File: src/rtl/int_vec_ctrl.sv
// Purpose : vectored, prioritised, nestable interrupt controller beside the hardwired sequencer.
// Latency : irq rising edge -> pending on the next t3 edge -> int_req combinationally in that same cycle.
// Backpres: int_req is held until int_ack; it is withheld while disabled, not preempting, or the stack is full.
//
// Ports:
//   t3 / clr            clock (rising edge) / asynchronous active-high reset
//   irq                 request lines; a rising edge latches a pending request
//   int_ack / iret      sequencer accepts the current request / return from interrupt
//   ei / di             set / clear global enable
//   mask_we/mask_wdata  mask write (1 = source masked)
//   int_req/int_vec/int_id  request, entry PC and index of the winning source
//   en_int, pending, in_service, nest_depth  architectural state visible to the sequencer
module int_vec_ctrl #(
    parameter int                NUM_SRC    = 4,
    parameter int                NEST_DEPTH = 2,
    parameter int                ADDR_W     = 8,
    parameter logic [ADDR_W-1:0] VEC_BASE   = 8'hE0,
    parameter int                VEC_STRIDE = 4
) (
    input  logic               t3,
    input  logic               clr,
    input  logic [NUM_SRC-1:0] irq,
    input  logic               int_ack,
    input  logic               iret,
    input  logic               ei,
    input  logic               di,
    input  logic               mask_we,
    input  logic [NUM_SRC-1:0] mask_wdata,
    output logic               int_req,
    output logic [ADDR_W-1:0]  int_vec,
    output logic [2:0]         int_id,
    output logic               en_int,
    output logic [NUM_SRC-1:0] pending,
    output logic [NUM_SRC-1:0] in_service,
    output logic [2:0]         nest_depth
);

    logic [NUM_SRC-1:0] mask;
    logic [NUM_SRC-1:0] irq_q;
    logic [NUM_SRC-1:0] rise;
    logic [NUM_SRC-1:0] ack_clr;
    logic [NUM_SRC-1:0] ret_clr;
    logic [2:0]         stack [NEST_DEPTH];
    logic [2:0]         cand;
    logic [2:0]         top_id;
    logic               cand_valid;
    logic               preempt_ok;
    logic               accept;
    logic               pop;
    logic [31:0]        vec_full;

    // Fixed priority: scan downwards so the lowest eligible index wins.
    always_comb begin
        cand       = 3'd0;
        cand_valid = 1'b0;
        for (int i = NUM_SRC - 1; i >= 0; i--) begin
            if (pending[i] && !mask[i]) begin
                cand       = 3'(i);
                cand_valid = 1'b1;
            end
        end
    end

    // Top of stack is the entry just below nest_depth; empty stack matches no entry.
    always_comb begin
        top_id = 3'd0;
        for (int i = 0; i < NEST_DEPTH; i++) begin
            if (3'(i) == nest_depth - 3'd1) begin
                top_id = stack[i];
            end
        end
    end

    assign preempt_ok = (nest_depth == 3'd0) || (cand < top_id);
    assign int_req    = en_int & cand_valid & preempt_ok & (nest_depth < 3'(NEST_DEPTH));
    // iret wins over a simultaneous ack so a protocol error cannot push and pop at once.
    assign accept     = int_ack & int_req & ~iret;
    assign pop        = iret & (nest_depth != 3'd0);
    assign rise       = irq & ~irq_q;
    assign ack_clr    = accept ? (NUM_SRC'(1) << cand) : '0;
    assign ret_clr    = pop ? (NUM_SRC'(1) << top_id) : '0;

    assign vec_full = 32'(VEC_BASE) + 32'(cand) * 32'(VEC_STRIDE);
    assign int_vec  = vec_full[ADDR_W-1:0];
    assign int_id   = cand;

    always_ff @(posedge t3 or posedge clr) begin
        if (clr) begin
            pending    <= '0;
            in_service <= '0;
            mask       <= '1;
            en_int     <= 1'b1;
            nest_depth <= 3'd0;
            irq_q      <= '0;
            for (int i = 0; i < NEST_DEPTH; i++) begin
                stack[i] <= 3'd0;
            end
        end else begin
            irq_q <= irq;
            // A fresh edge on the acknowledged source in the same cycle keeps it pending.
            pending    <= (pending & ~ack_clr) | rise;
            in_service <= (in_service | ack_clr) & ~ret_clr;
            if (mask_we) begin
                mask <= mask_wdata;
            end
            if (accept) begin
                nest_depth <= nest_depth + 3'd1;
                for (int i = 0; i < NEST_DEPTH; i++) begin
                    if (3'(i) == nest_depth) begin
                        stack[i] <= cand;
                    end
                end
            end else if (pop) begin
                nest_depth <= nest_depth - 3'd1;
            end
            if (accept) begin
                en_int <= 1'b0;
            end else if (di) begin
                en_int <= 1'b0;
            end else if (iret || ei) begin
                en_int <= 1'b1;
            end
        end
    end

endmodule

File: config.mk
export PLATFORM = asap7
export DESIGN_NAME = int_vec_ctrl
export DESIGN_NICKNAME = d
export VERILOG_FILES = /design/src/rtl/int_vec_ctrl.sv
export SDC_FILE = /design/constraint.sdc
export NUM_CORES = 1
export LEC_CHECK = 0
export BUFFER_PORTS_ARGS = -buffer_cell BUFx2_ASAP7_75t_R
export CORE_MARGIN = 0.5
export CORE_UTILIZATION = 41
export CORNER = TC
export DETAILED_ROUTE_END_ITERATION = 10
export PLACE_DENSITY = 0.69
export RECOVER_POWER = 100
export SLEW_MARGIN = 10
export SYNTH_ARGS = -nofsm -noshare
export SYNTH_HDL_FRONTEND = slang
export SYNTH_SLANG_ARGS = --single-unit
File: constraint.sdc
# times in ps, capacitances in fF
create_clock -name t3 -period 310 [get_ports t3]
set_clock_uncertainty 5 [all_clocks]
set_input_delay 15.5 -clock t3 [delete_from_list [all_inputs] [get_ports t3]]
set_output_delay 15.5 -clock t3 [all_outputs]
set_load 5 [all_outputs]
==> results of run 1 <==
==> cell usage after synthesis <==
cell type,number
AND4x1,1
OA21x2,10
AND3x1,8
BUFx2,9
INVx1,20
OR3x1,4
TIELOx1,1
AO211x2,3
BUFx6f,1
INVx3,1
NOR2x1,1
NAND2x1,15
INVx4,1
AO22x1,5
AO221x1,1
AO22x2,1
AOI21x1,3
AOI22x1,5
OAI21x1,1
AND2x4,1
OR4x1,3
DFFASRHQNx1,24
OR2x2,3
XOR2x2,1
TIEHIx1,1
AO222x2,1
INVx2,1
AO32x1,1
AND2x2,3
XNOR2x2,1
AO21x1,5
==> power groups by stage <==
| stage | sequential (W) | clock, W | combinational, W |
|---|---|---|---|
| after detailed placement | 0.000127 | 0 | 0.000190 |
| final | 0.000122 | 0.0000363 | 0.000237 |
| after floorplan | 0.000125 | 0 | 0.000139 |
| after global placement | 0.000126 | 0 | 0.000187 |
| after global routing | 0.000124 | 0.0000395 | 0.000246 |
| after CTS | 0.000123 | 0.0000368 | 0.000220 |
==> layout make-up <==
class | count | area share
clock buffers | 3 | 0.00779
inverters | 23 | 0.0389
multi-input cells | 77 | 0.303
flip-flops and latches | 24 | 0.324
well taps | 50 | 0.0519
tie cells | 31 | 0.0483
repair buffers | 81 | 0.226
==> how the worst max path moves through the flow <==
| stage | startpoint | endpoint | slack, ps | cells after the start |
|---|---|---|---|---|
| finish | nest_depth[1] | int_req | -25 | 7 |
| global route | nest_depth[0] | int_req | -35 | 8 |
| CTS | nest_depth[1] | int_req | -29 | 8 |
| detailed placement | nest_depth[0] | in_service[1] | -6 | 7 |
| global placement | nest_depth[1] | in_service[1] | 3 | 7 |
| floorplan | nest_depth[0] | in_service[1] | -14 | 7 |
==> metal layers <==
metal,vias to the layer above,track usage,share of wire
M5,0,0.0306,0.047
M2,867,0.161,0.31
M4,23,0.0223,0.077
M7,-,0,0
M3,87,0.203,0.56
M6,0,0,0
M1,625,-,-
==> state kept, by name, indices dropped and copies added, names as in the netlist <==
register / cells
in_service: 4
irq_q: 4
mask: 4
pending: 4
stack: 4
nest_depth: 3
en_int: 1
==> what timing repair did <==
action / 4_1_cts / 5_1_grt
pin swaps: 8 / 7
resized for setup: 4 / 1
setup endpoints to repair: 3 / 10
setup buffers: 8 / 4
hold buffers: 26 / 0
endpoints found under the hold margin: 24 / 0
==> critical path: stages (launching register included) <==
cell	delay, ps
DFFASRHQNx1	85
OR4x1	50
AO221x1	36
BUFx3	20
NAND2x1	9
AO222x2	28
AND2x4	20
BUFx6f	18
==> through the flow <==
step / cells / TNS (ps)
after CTS: 285 / -57.7
after floorplan: 165 / -21.6
final: 289 / -63.5
after detailed placement: 248 / -6.00
after global placement: 248 / 0
after global routing: 289 / -108
==> cells by family (layout without fill, tap and decap cells) <==
logic type             Yosys count  count (layout)  synth area share
XOR/XNOR                         2               2            0.0164
other                            2              31           0.00448
buffers and inverters           33             107            0.0971
AND/OR/NAND/NOR                 39              39             0.181
AO/OA/AOI/OAI                   36              36             0.235
flip-flops                      24              24             0.466
==> results.yml, run 1 <==
worst_setup_path:
  crit_path_end_kind: "primary output"
  rrSetupSlack_ps: -15
  start_kind: "register"
  r2r_start: "nest_depth[0]"
  cp.required_ps: 290
  r2r_cells: 8
  cp_max_fo: 4
  path_class: "register to primary output"
  reg2reg_to: "in_service[1]"
  arrival_ps: 315
drt:
  ant_nets: 0
  vias: 1602
  first_pass_iters: 2
  drt-total-wl_um: 404
  drt_iter0_markers: 9
  drt-m2-wl_um: 125
  via_per_inst: 5.54
  wl_m3_um: 227
  drt_drc_violations_left: 0
  wl_m4_um: 31
  wl_per_cell_um: 1.40
clocking:
  clockBufferDepth: 2
  clkSinkCount: 24
  clk-insertion-delay-late_ps: 48
  clkTransAtPathRegs_ps: 38
  numCtsBuffers: 3
  h-tree-depth: 1
  cts_tree: "done"
  clock-root-buffer: "BUFx2"
job:
  max_cap_violations: 0
sta:
  relSlewSlack: 0.529
  setup_viol: 5
  tightest_slew_ps: 151
  rsz0062_at_grt: "yes"
  finalCritPeriodShare: 1.08
  slew_violations: 0
  whs_ps: 4.51
  fmax_ghz: 2.98
  hold_violations: 0
  min_period_ps: 335
  setup_ws_ps: -25.2
power:
  finalPower_w: 0.000395
  sw_frac_of_total: 0.405
  power_switching_w: 0.000160
  p_seq_frac: 0.309
  p_leak_nw: 20.9
  cellPowerDensity_nw_per_um2: 14100
  ir_worst_vdd_v: 0.00249
  p_int_w: 0.000235
  p_comb_frac: 0.599
  power.share.clock: 0.092
die:
  core_um2: 46.3
  initial_utilization: 0.422
  io_pins: 39
  design.die.area_um2: 62.4
  rows: 25
  die_x_um: 7.90
  fp.dieH_um: 7.90
status:
  status: "finished, violations left"
  violations: "negative setup slack"
placement:
  place_ws_ps: -6.00
  hpwl_um: 312
  gp_congestion: 0.535
  placed_area_um2: 24.8
  port-buffer-count: 31
layout:
  ff_latch_area_um2: 9.10
  final_common_cell: "BUFx2"
  final_util: 0.607
  syn_to_final_growth_pct: 43.8
  drive_above_1_share: 0.464
  nFillCells: 263
  mostFrequentLayoutCells: "BUFx2, TIEHIx1, DFFASRHQNx1, INVx1, BUFx3"
  n_antenna_cell: 0
  fin_nets: 256
  multi_input_area_um2: 8.50
  final_area_um2: 28.1
grt:
  grt_overflow: 0
  grt_pass1_wl_um: 654
  grt_use_total: 0.0865
  first_global_vias: 1557
  grt_max_degree: 17
synth:
  synthTopCellsByArea: "DFFASRHQNx1, NAND2x1, OA21x2"
  ys_ff_latch: 24
  syn_area_um2: 19.5
  synth_top_area_share: 0.466
  ys_seq_area_frac: 0.466
  yosysWarnings: 1
  ys_types: 31
  syn_inst: 136
  synth_area_leader_cell: "DFFASRHQNx1"
  syn_area_per_cell_um2: 0.144
hold_path:
  holdCritPathClass: "input pin to register"
  holdCritStartpoint: "int_ack"
  holdPathEnd: "stack[1]"
  hold_path_depth: 4
Power figures use the tool's default switching activity.
==> run 2, diff against run 1 <==
- CTS_CLUSTER_SIZE: unset -> 40
- PLACE_DENSITY: 0.69 -> 0.66
- clock period: 310 -> 312 ps (I/O delays scaled with it)
==> run 2 against run 1 <==
The flow still finishes with violations (negative setup slack); flip-flop and latch count unchanged; via count up 0.62%; final cell count unchanged; routed wire length up 3.7%; sequential power about the same; critical path depth up 1; utilization up 0.44 points; die area unchanged; count of clock-buffer cells in the layout up 1; highest routed layer unchanged; non-clock buffer count down 1; total power up 1.0%; global-route usage up 0.42 points.
==> results.yml, run 2 (same netlist as run 1, synthesis figures left out) <==
die:
  core_um2: 46.3
  rows: 25
  die_x_um: 7.90
  fp.dieH_um: 7.90
  initial_utilization: 0.422
  io_pins: 39
  design.die.area_um2: 62.4
worst_setup_path:
  start_kind: "register"
  critPathTopFamily: "flip-flops"
  crit_path_end_kind: "primary output"
  cpMaxStageDelayCell: "DFFASRHQNx1"
  r2r_start: "nest_depth[1]"
  arrival_ps: 317
  cp.required_ps: 291
  critPathLaunch: "nest_depth[1]"
  path_cells: "INVx3 > OR4x1 > AO221x1 > BUFx3 > NAND2x1 > AO222x2 > AND2x4 > BUFx6f"
  path_class: "register to primary output"
  cpPeakStageDelay_ps: 80
  critical_path_buf_inv_count: 3
  cp_max_fo: 3
sta:
  tns_ps: -75.7
  setup_viol: 9
  whs_ps: 2.25
  min_period_ps: 338
  relSlewSlack: 0.459
  setup_ws_ps: -25.6
  slew_violations: 0
  tightest_slew_ps: 173
  rsz0062_at_grt: "yes"
  fmax_ghz: 2.96
  hold_violations: 0
  finalCritPeriodShare: 1.08
clocking:
  clock-root-buffer: "BUFx2"
  h-tree-depth: 1
  cts_tree: "done"
  clockBufferDepth: 2
  numCtsBuffers: 3
  clkTransAtPathRegs_ps: 42
  clk-insertion-delay-late_ps: 51
  clkSinkCount: 24
grt:
  first_global_vias: 1595
  grt_overflow: 0
  grt_pass1_wl_um: 686
  grt_use_total: 0.0907
  grt_max_degree: 19
drt:
  wl_m4_um: 31
  vias: 1612
  drt-m2-wl_um: 147
  drt-total-wl_um: 419
  first_pass_iters: 2
  via_per_inst: 5.58
  wl_m3_um: 221
  wl_per_cell_um: 1.45
  drt_drc_violations_left: 0
  ant_nets: 0
  drt_iter0_markers: 12
layout:
  final_common_cell: "BUFx2"
  n_antenna_cell: 0
  drive_above_1_share: 0.469
  syn_to_final_growth_pct: 44.9
  fin_nets: 255
  mostFrequentLayoutCells: "BUFx2, TIEHIx1, DFFASRHQNx1, INVx1, BUFx3"
  nFillCells: 246
power:
  p_leak_nw: 21.5
  ir_worst_vdd_v: 0.00316
  cellPowerDensity_nw_per_um2: 14100
  finalPower_w: 0.000399
hold_path:
  holdCritStartpoint: "mask_we"
  holdCritPathClass: "input pin to register"
job:
  max_cap_violations: 0
status:
  status: "finished, violations left"
  violations: "negative setup slack"
placement:
  hpwl_um: 318
  gp_congestion: 0.492
  place_ws_ps: 1.42
  port-buffer-count: 31
[run 2: changes by cell type in the layout (fill, tap and decap cells not counted)]
| cell | previous run | this run |
|---|---|---|
| BUFx6f | 3 | 4 |
| BUFx3 | 16 | 17 |
| BUFx8 | 0 | 1 |
| AO22x1 | 5 | 4 |
| AO22x2 | 1 | 2 |
| BUFx2 | 65 | 62 |
[run 2: per-layer routing]
metal | track usage | up-vias | share of wire
M1 | - | 624 | -
M2 | 0.192 | 877 | 0.35
M3 | 0.199 | 86 | 0.53
M4 | 0.0167 | 25 | 0.074
M5 | 0.0306 | 0 | 0.045
M6 | 0 | 0 | 0
M7 | 0 | - | 0
[run 2: worst paths after layout]
check	slack, ps	cells past startpoint	endpoint
worst min register to register	50	1	in_service[0]
worst min-delay path	2	3	mask[2]
max in group asynchronous	200	4	nest_depth[0]
min in group asynchronous	9	3	pending[2]
worst max-delay path	-26	8	int_req
worst max register to register	-10	9	in_service[0]
[run 2: where the power goes]
| group | total (W) | switching (W) | internal (W) |
|---|---|---|---|
| logic | 0.000230 | 0.000115 | 0.000115 |
| clock network | 0.0000484 | 0.0000277 | 0.0000207 |
| registers | 0.000121 | 0.0000166 | 0.000104 |
| total | 0.000399 | 0.000159 | 0.000240 |
[run 2: worst register-to-register path, stage by stage, from the launching register on]
cell and delay, ps:
DFFASRHQNx1 80, INVx3 13, OR4x1 44, AO221x1 36, BUFx3 21, AO211x2 28, AND2x4 21, BUFx6f 16
OR2x2 25, AOI22x1 15
[run 2: metrics by stage]
step	util	area [um^2]	cells
after global routing	0.611	28.3	289
final	0.611	28.3	289
after global placement	0.539	25.0	249
after CTS	0.603	27.9	285
after floorplan	-	20.8	165
after detailed placement	0.539	25.0	249
[run 2: layout make-up]
class,instances,area (um^2),area share
multi-input combinational,77,8.51,0.301
inverter,23,1.09,0.0387
sequential,24,9.10,0.322
timing repair buffer,80,6.37,0.225
clock buffer,4,0.394,0.0139
tie,31,1.36,0.0479
tap,50,1.46,0.0515
[run 2: repair_timing]
item	CTS	global route
endpoints found under the setup margin	2	9
gates resized for setup	5	1
hold endpoints to repair	27	0
pin swaps	9	3
setup buffers	5	4
hold buffers	27	0
==> run 3, diff against run 2 <==
- ABC_AREA: unset -> 1
- PLACE_DENSITY: 0.66 -> 0.65
==> run 3 against run 2 <==
The run now ends clean; fmax rose by 10%; setup slack improved by 31 ps; utilization decreased by 0.65 points; sequential power is 15% lower; synthesized area increased by 17%; combinational power down 14%; final area increased by 15%; clock power shrank 16%; count of clock-buffer cells in the layout is 1 lower; worst hold slack got worse by 0.12 ps; synthesized cell count increased by 27%; highest routed layer unchanged.
==> results.yml, run 3 <==
grt:
  grtUsagem2: 0.186
  grt_pass1_wl_um: 690
  grt_max_degree: 15
  busiest_layer: "M2"
  first_global_vias: 1643
  grt_use_total: 0.0793
  grt_overflow: 0
  use_m4: 0.0162
  grt_use_m3: 0.161
worst_setup_path:
  arrival_ps: 354
  start_kind: "register"
  cp_max_fo: 5
  critPathLaunch: "nest_depth[0]"
  cp.required_ps: 360
  r2r_start: "nest_depth[0]"
  crit_path_end_kind: "register"
  path_class: "register to register"
drt:
  vias: 1714
  drt-total-wl_um: 422
  first_pass_iters: 2
  via_per_inst: 5.01
  wl_per_cell_um: 1.23
  ant_nets: 0
  drt_drc_violations_left: 0
  drt_iter0_markers: 3
synth:
  syn_inst: 173
  synthTopCellsByArea: "DFFASRHQNx1, NOR2x1, NAND2x1"
  synth_area_leader_cell: "DFFASRHQNx1"
  ys_ff_latch: 24
  ys_types: 25
  yosysMostFrequentCell: "NOR2x1"
  ys_seq_area_frac: 0.399
  syn_area_per_cell_um2: 0.132
  synthFlopType: "DFFASRHQNx1"
  syn_area_um2: 22.8
  synth_top_area_share: 0.399
  yosysWarnings: 1
  synthTopCellsByCount: "NOR2x1, DFFASRHQNx1, INVx1"
  async_flop_share: 1.00
sta:
  tightest_slew_ps: 116
  tns_ps: 0
  fmax_ghz: 3.26
  relSlewSlack: 0.637
  slew_violations: 0
  rsz0062_at_grt: "yes"
  hold_violations: 0
  min_period_ps: 306
  setup_viol: 0
  setup_ws_ps: 5.69
  finalCritPeriodShare: 0.982
layout:
  nFillCells: 305
  n_antenna_cell: 0
  drive_above_1_share: 0.424
  syn_to_final_growth_pct: 43.1
  final_area_um2: 32.6
  ff_latch_area_um2: 9.10
  mostFrequentLayoutCells: "BUFx2, TIEHIx1, BUFx3, NOR2x1"
  fin_cells: 342
  fin_nets: 304
  multi_input_area_um2: 11.5
  final_common_cell: "BUFx2"
power:
  finalPower_w: 0.000340
  cellPowerDensity_nw_per_um2: 10400
  p_leak_nw: 25.3
  ir_worst_vdd_v: 0.00321
hold_path:
  holdCritStartpoint: "di"
  holdCritPathClass: "input pin to register"
clocking:
  clk-insertion-delay-late_ps: 51
  cts_tree: "done"
  clkSinkCount: 24
  h-tree-depth: 1
  clock-root-buffer: "BUFx2"
  clkTransAtPathRegs_ps: 42
  numCtsBuffers: 3
  clockBufferDepth: 2
die:
  fp.dieH_um: 8.46
  design.die.area_um2: 71.5
  core_um2: 53.9
  die_x_um: 8.46
  initial_utilization: 0.423
  io_pins: 39
  rows: 27
status:
  status: "complete, no violations"
placement:
  gp_congestion: 0.523
  place_ws_ps: -0.224
  port-buffer-count: 31
  dp_cells: 292
  hpwl_um: 328
  placed_area_um2: 28.5
job:
  max_cap_violations: 0
-- run 3: worst max-delay path, stage by stage (launching register included) --
cell,delay (ps)
DFFASRHQNx1,79
BUFx2,33
INVx3,15
NOR2x1,20
NAND3x1,20
NAND2x1,16
NAND2x1,15
NOR2x1,15
OAI21x1,23
NOR2x2,28
NAND3x1,27
NAND2x2,10
-- run 3: per-stage QoR --
step | hold WS, ps | util
final | 2.14 | 0.604
after global routing | 2.35 | 0.604
after CTS | 0.633 | 0.587
after detailed placement | 17.8 | 0.528
after global placement | 17.4 | 0.528
after floorplan | 0.224 | -
-- run 3: where the power goes --
group           total, W  internal [W]  switching [W]
Combinational   0.000197     0.0000795       0.000118
Sequential      0.000103     0.0000899      0.0000126
Clock          0.0000405     0.0000114      0.0000291
-- run 3: logic make-up (layout without fill, tap and decap cells) --
family / after synthesis / in the layout / synth area share
and+or+nand+nor: 78 / 79 / 0.357
buffers and inverters: 42 / 127 / 0.105
AOI/OAI and AO/OA: 25 / 25 / 0.121
DFF: 24 / 24 / 0.399
other: 2 / 31 / 0.00384
xor gates and xnor gates: 2 / 2 / 0.0141
-- run 3: final timing paths --
check | slack (ps) | cells past startpoint | end
worst max-delay path | 6 | 11 | stack[0]
worst min-delay path | 2 | 5 | en_int
worst max register to register | 6 | 11 | stack[0]
worst min register to register | 50 | 1 | in_service[0]
max in group asynchronous | 200 | 5 | in_service[3]
min in group asynchronous | 10 | 4 | pending[3]
-- run 3: area by class of cell --
type,instances,area share
multi-input combinational,106,0.352
sequential,24,0.279
timing repair buffer,93,0.225
tap,54,0.0483
inverter,30,0.0456
tie,31,0.0416
clock buffer,3,0.00671
clock inverter,1,0.00224
-- run 3: per-layer routing --
metal / share of wire / wire [um]
M5: 0.021 / 9
M7: 0 / 0
M2: 0.40 / 167
M3: 0.50 / 209
M4: 0.083 / 35
M6: 0 / 0
-- run 3: what timing repair did --
| item | in CTS | in global routing |
|---|---|---|
| cloned | 0 | 1 |
| resized for setup | 3 | 3 |
| endpoints found under the setup margin | 7 | 8 |
| pin swaps | 4 | 13 |
| endpoints found under the hold margin | 25 | 0 |
| hold buffers | 31 | 0 |
| setup buffers | 6 | 8 |
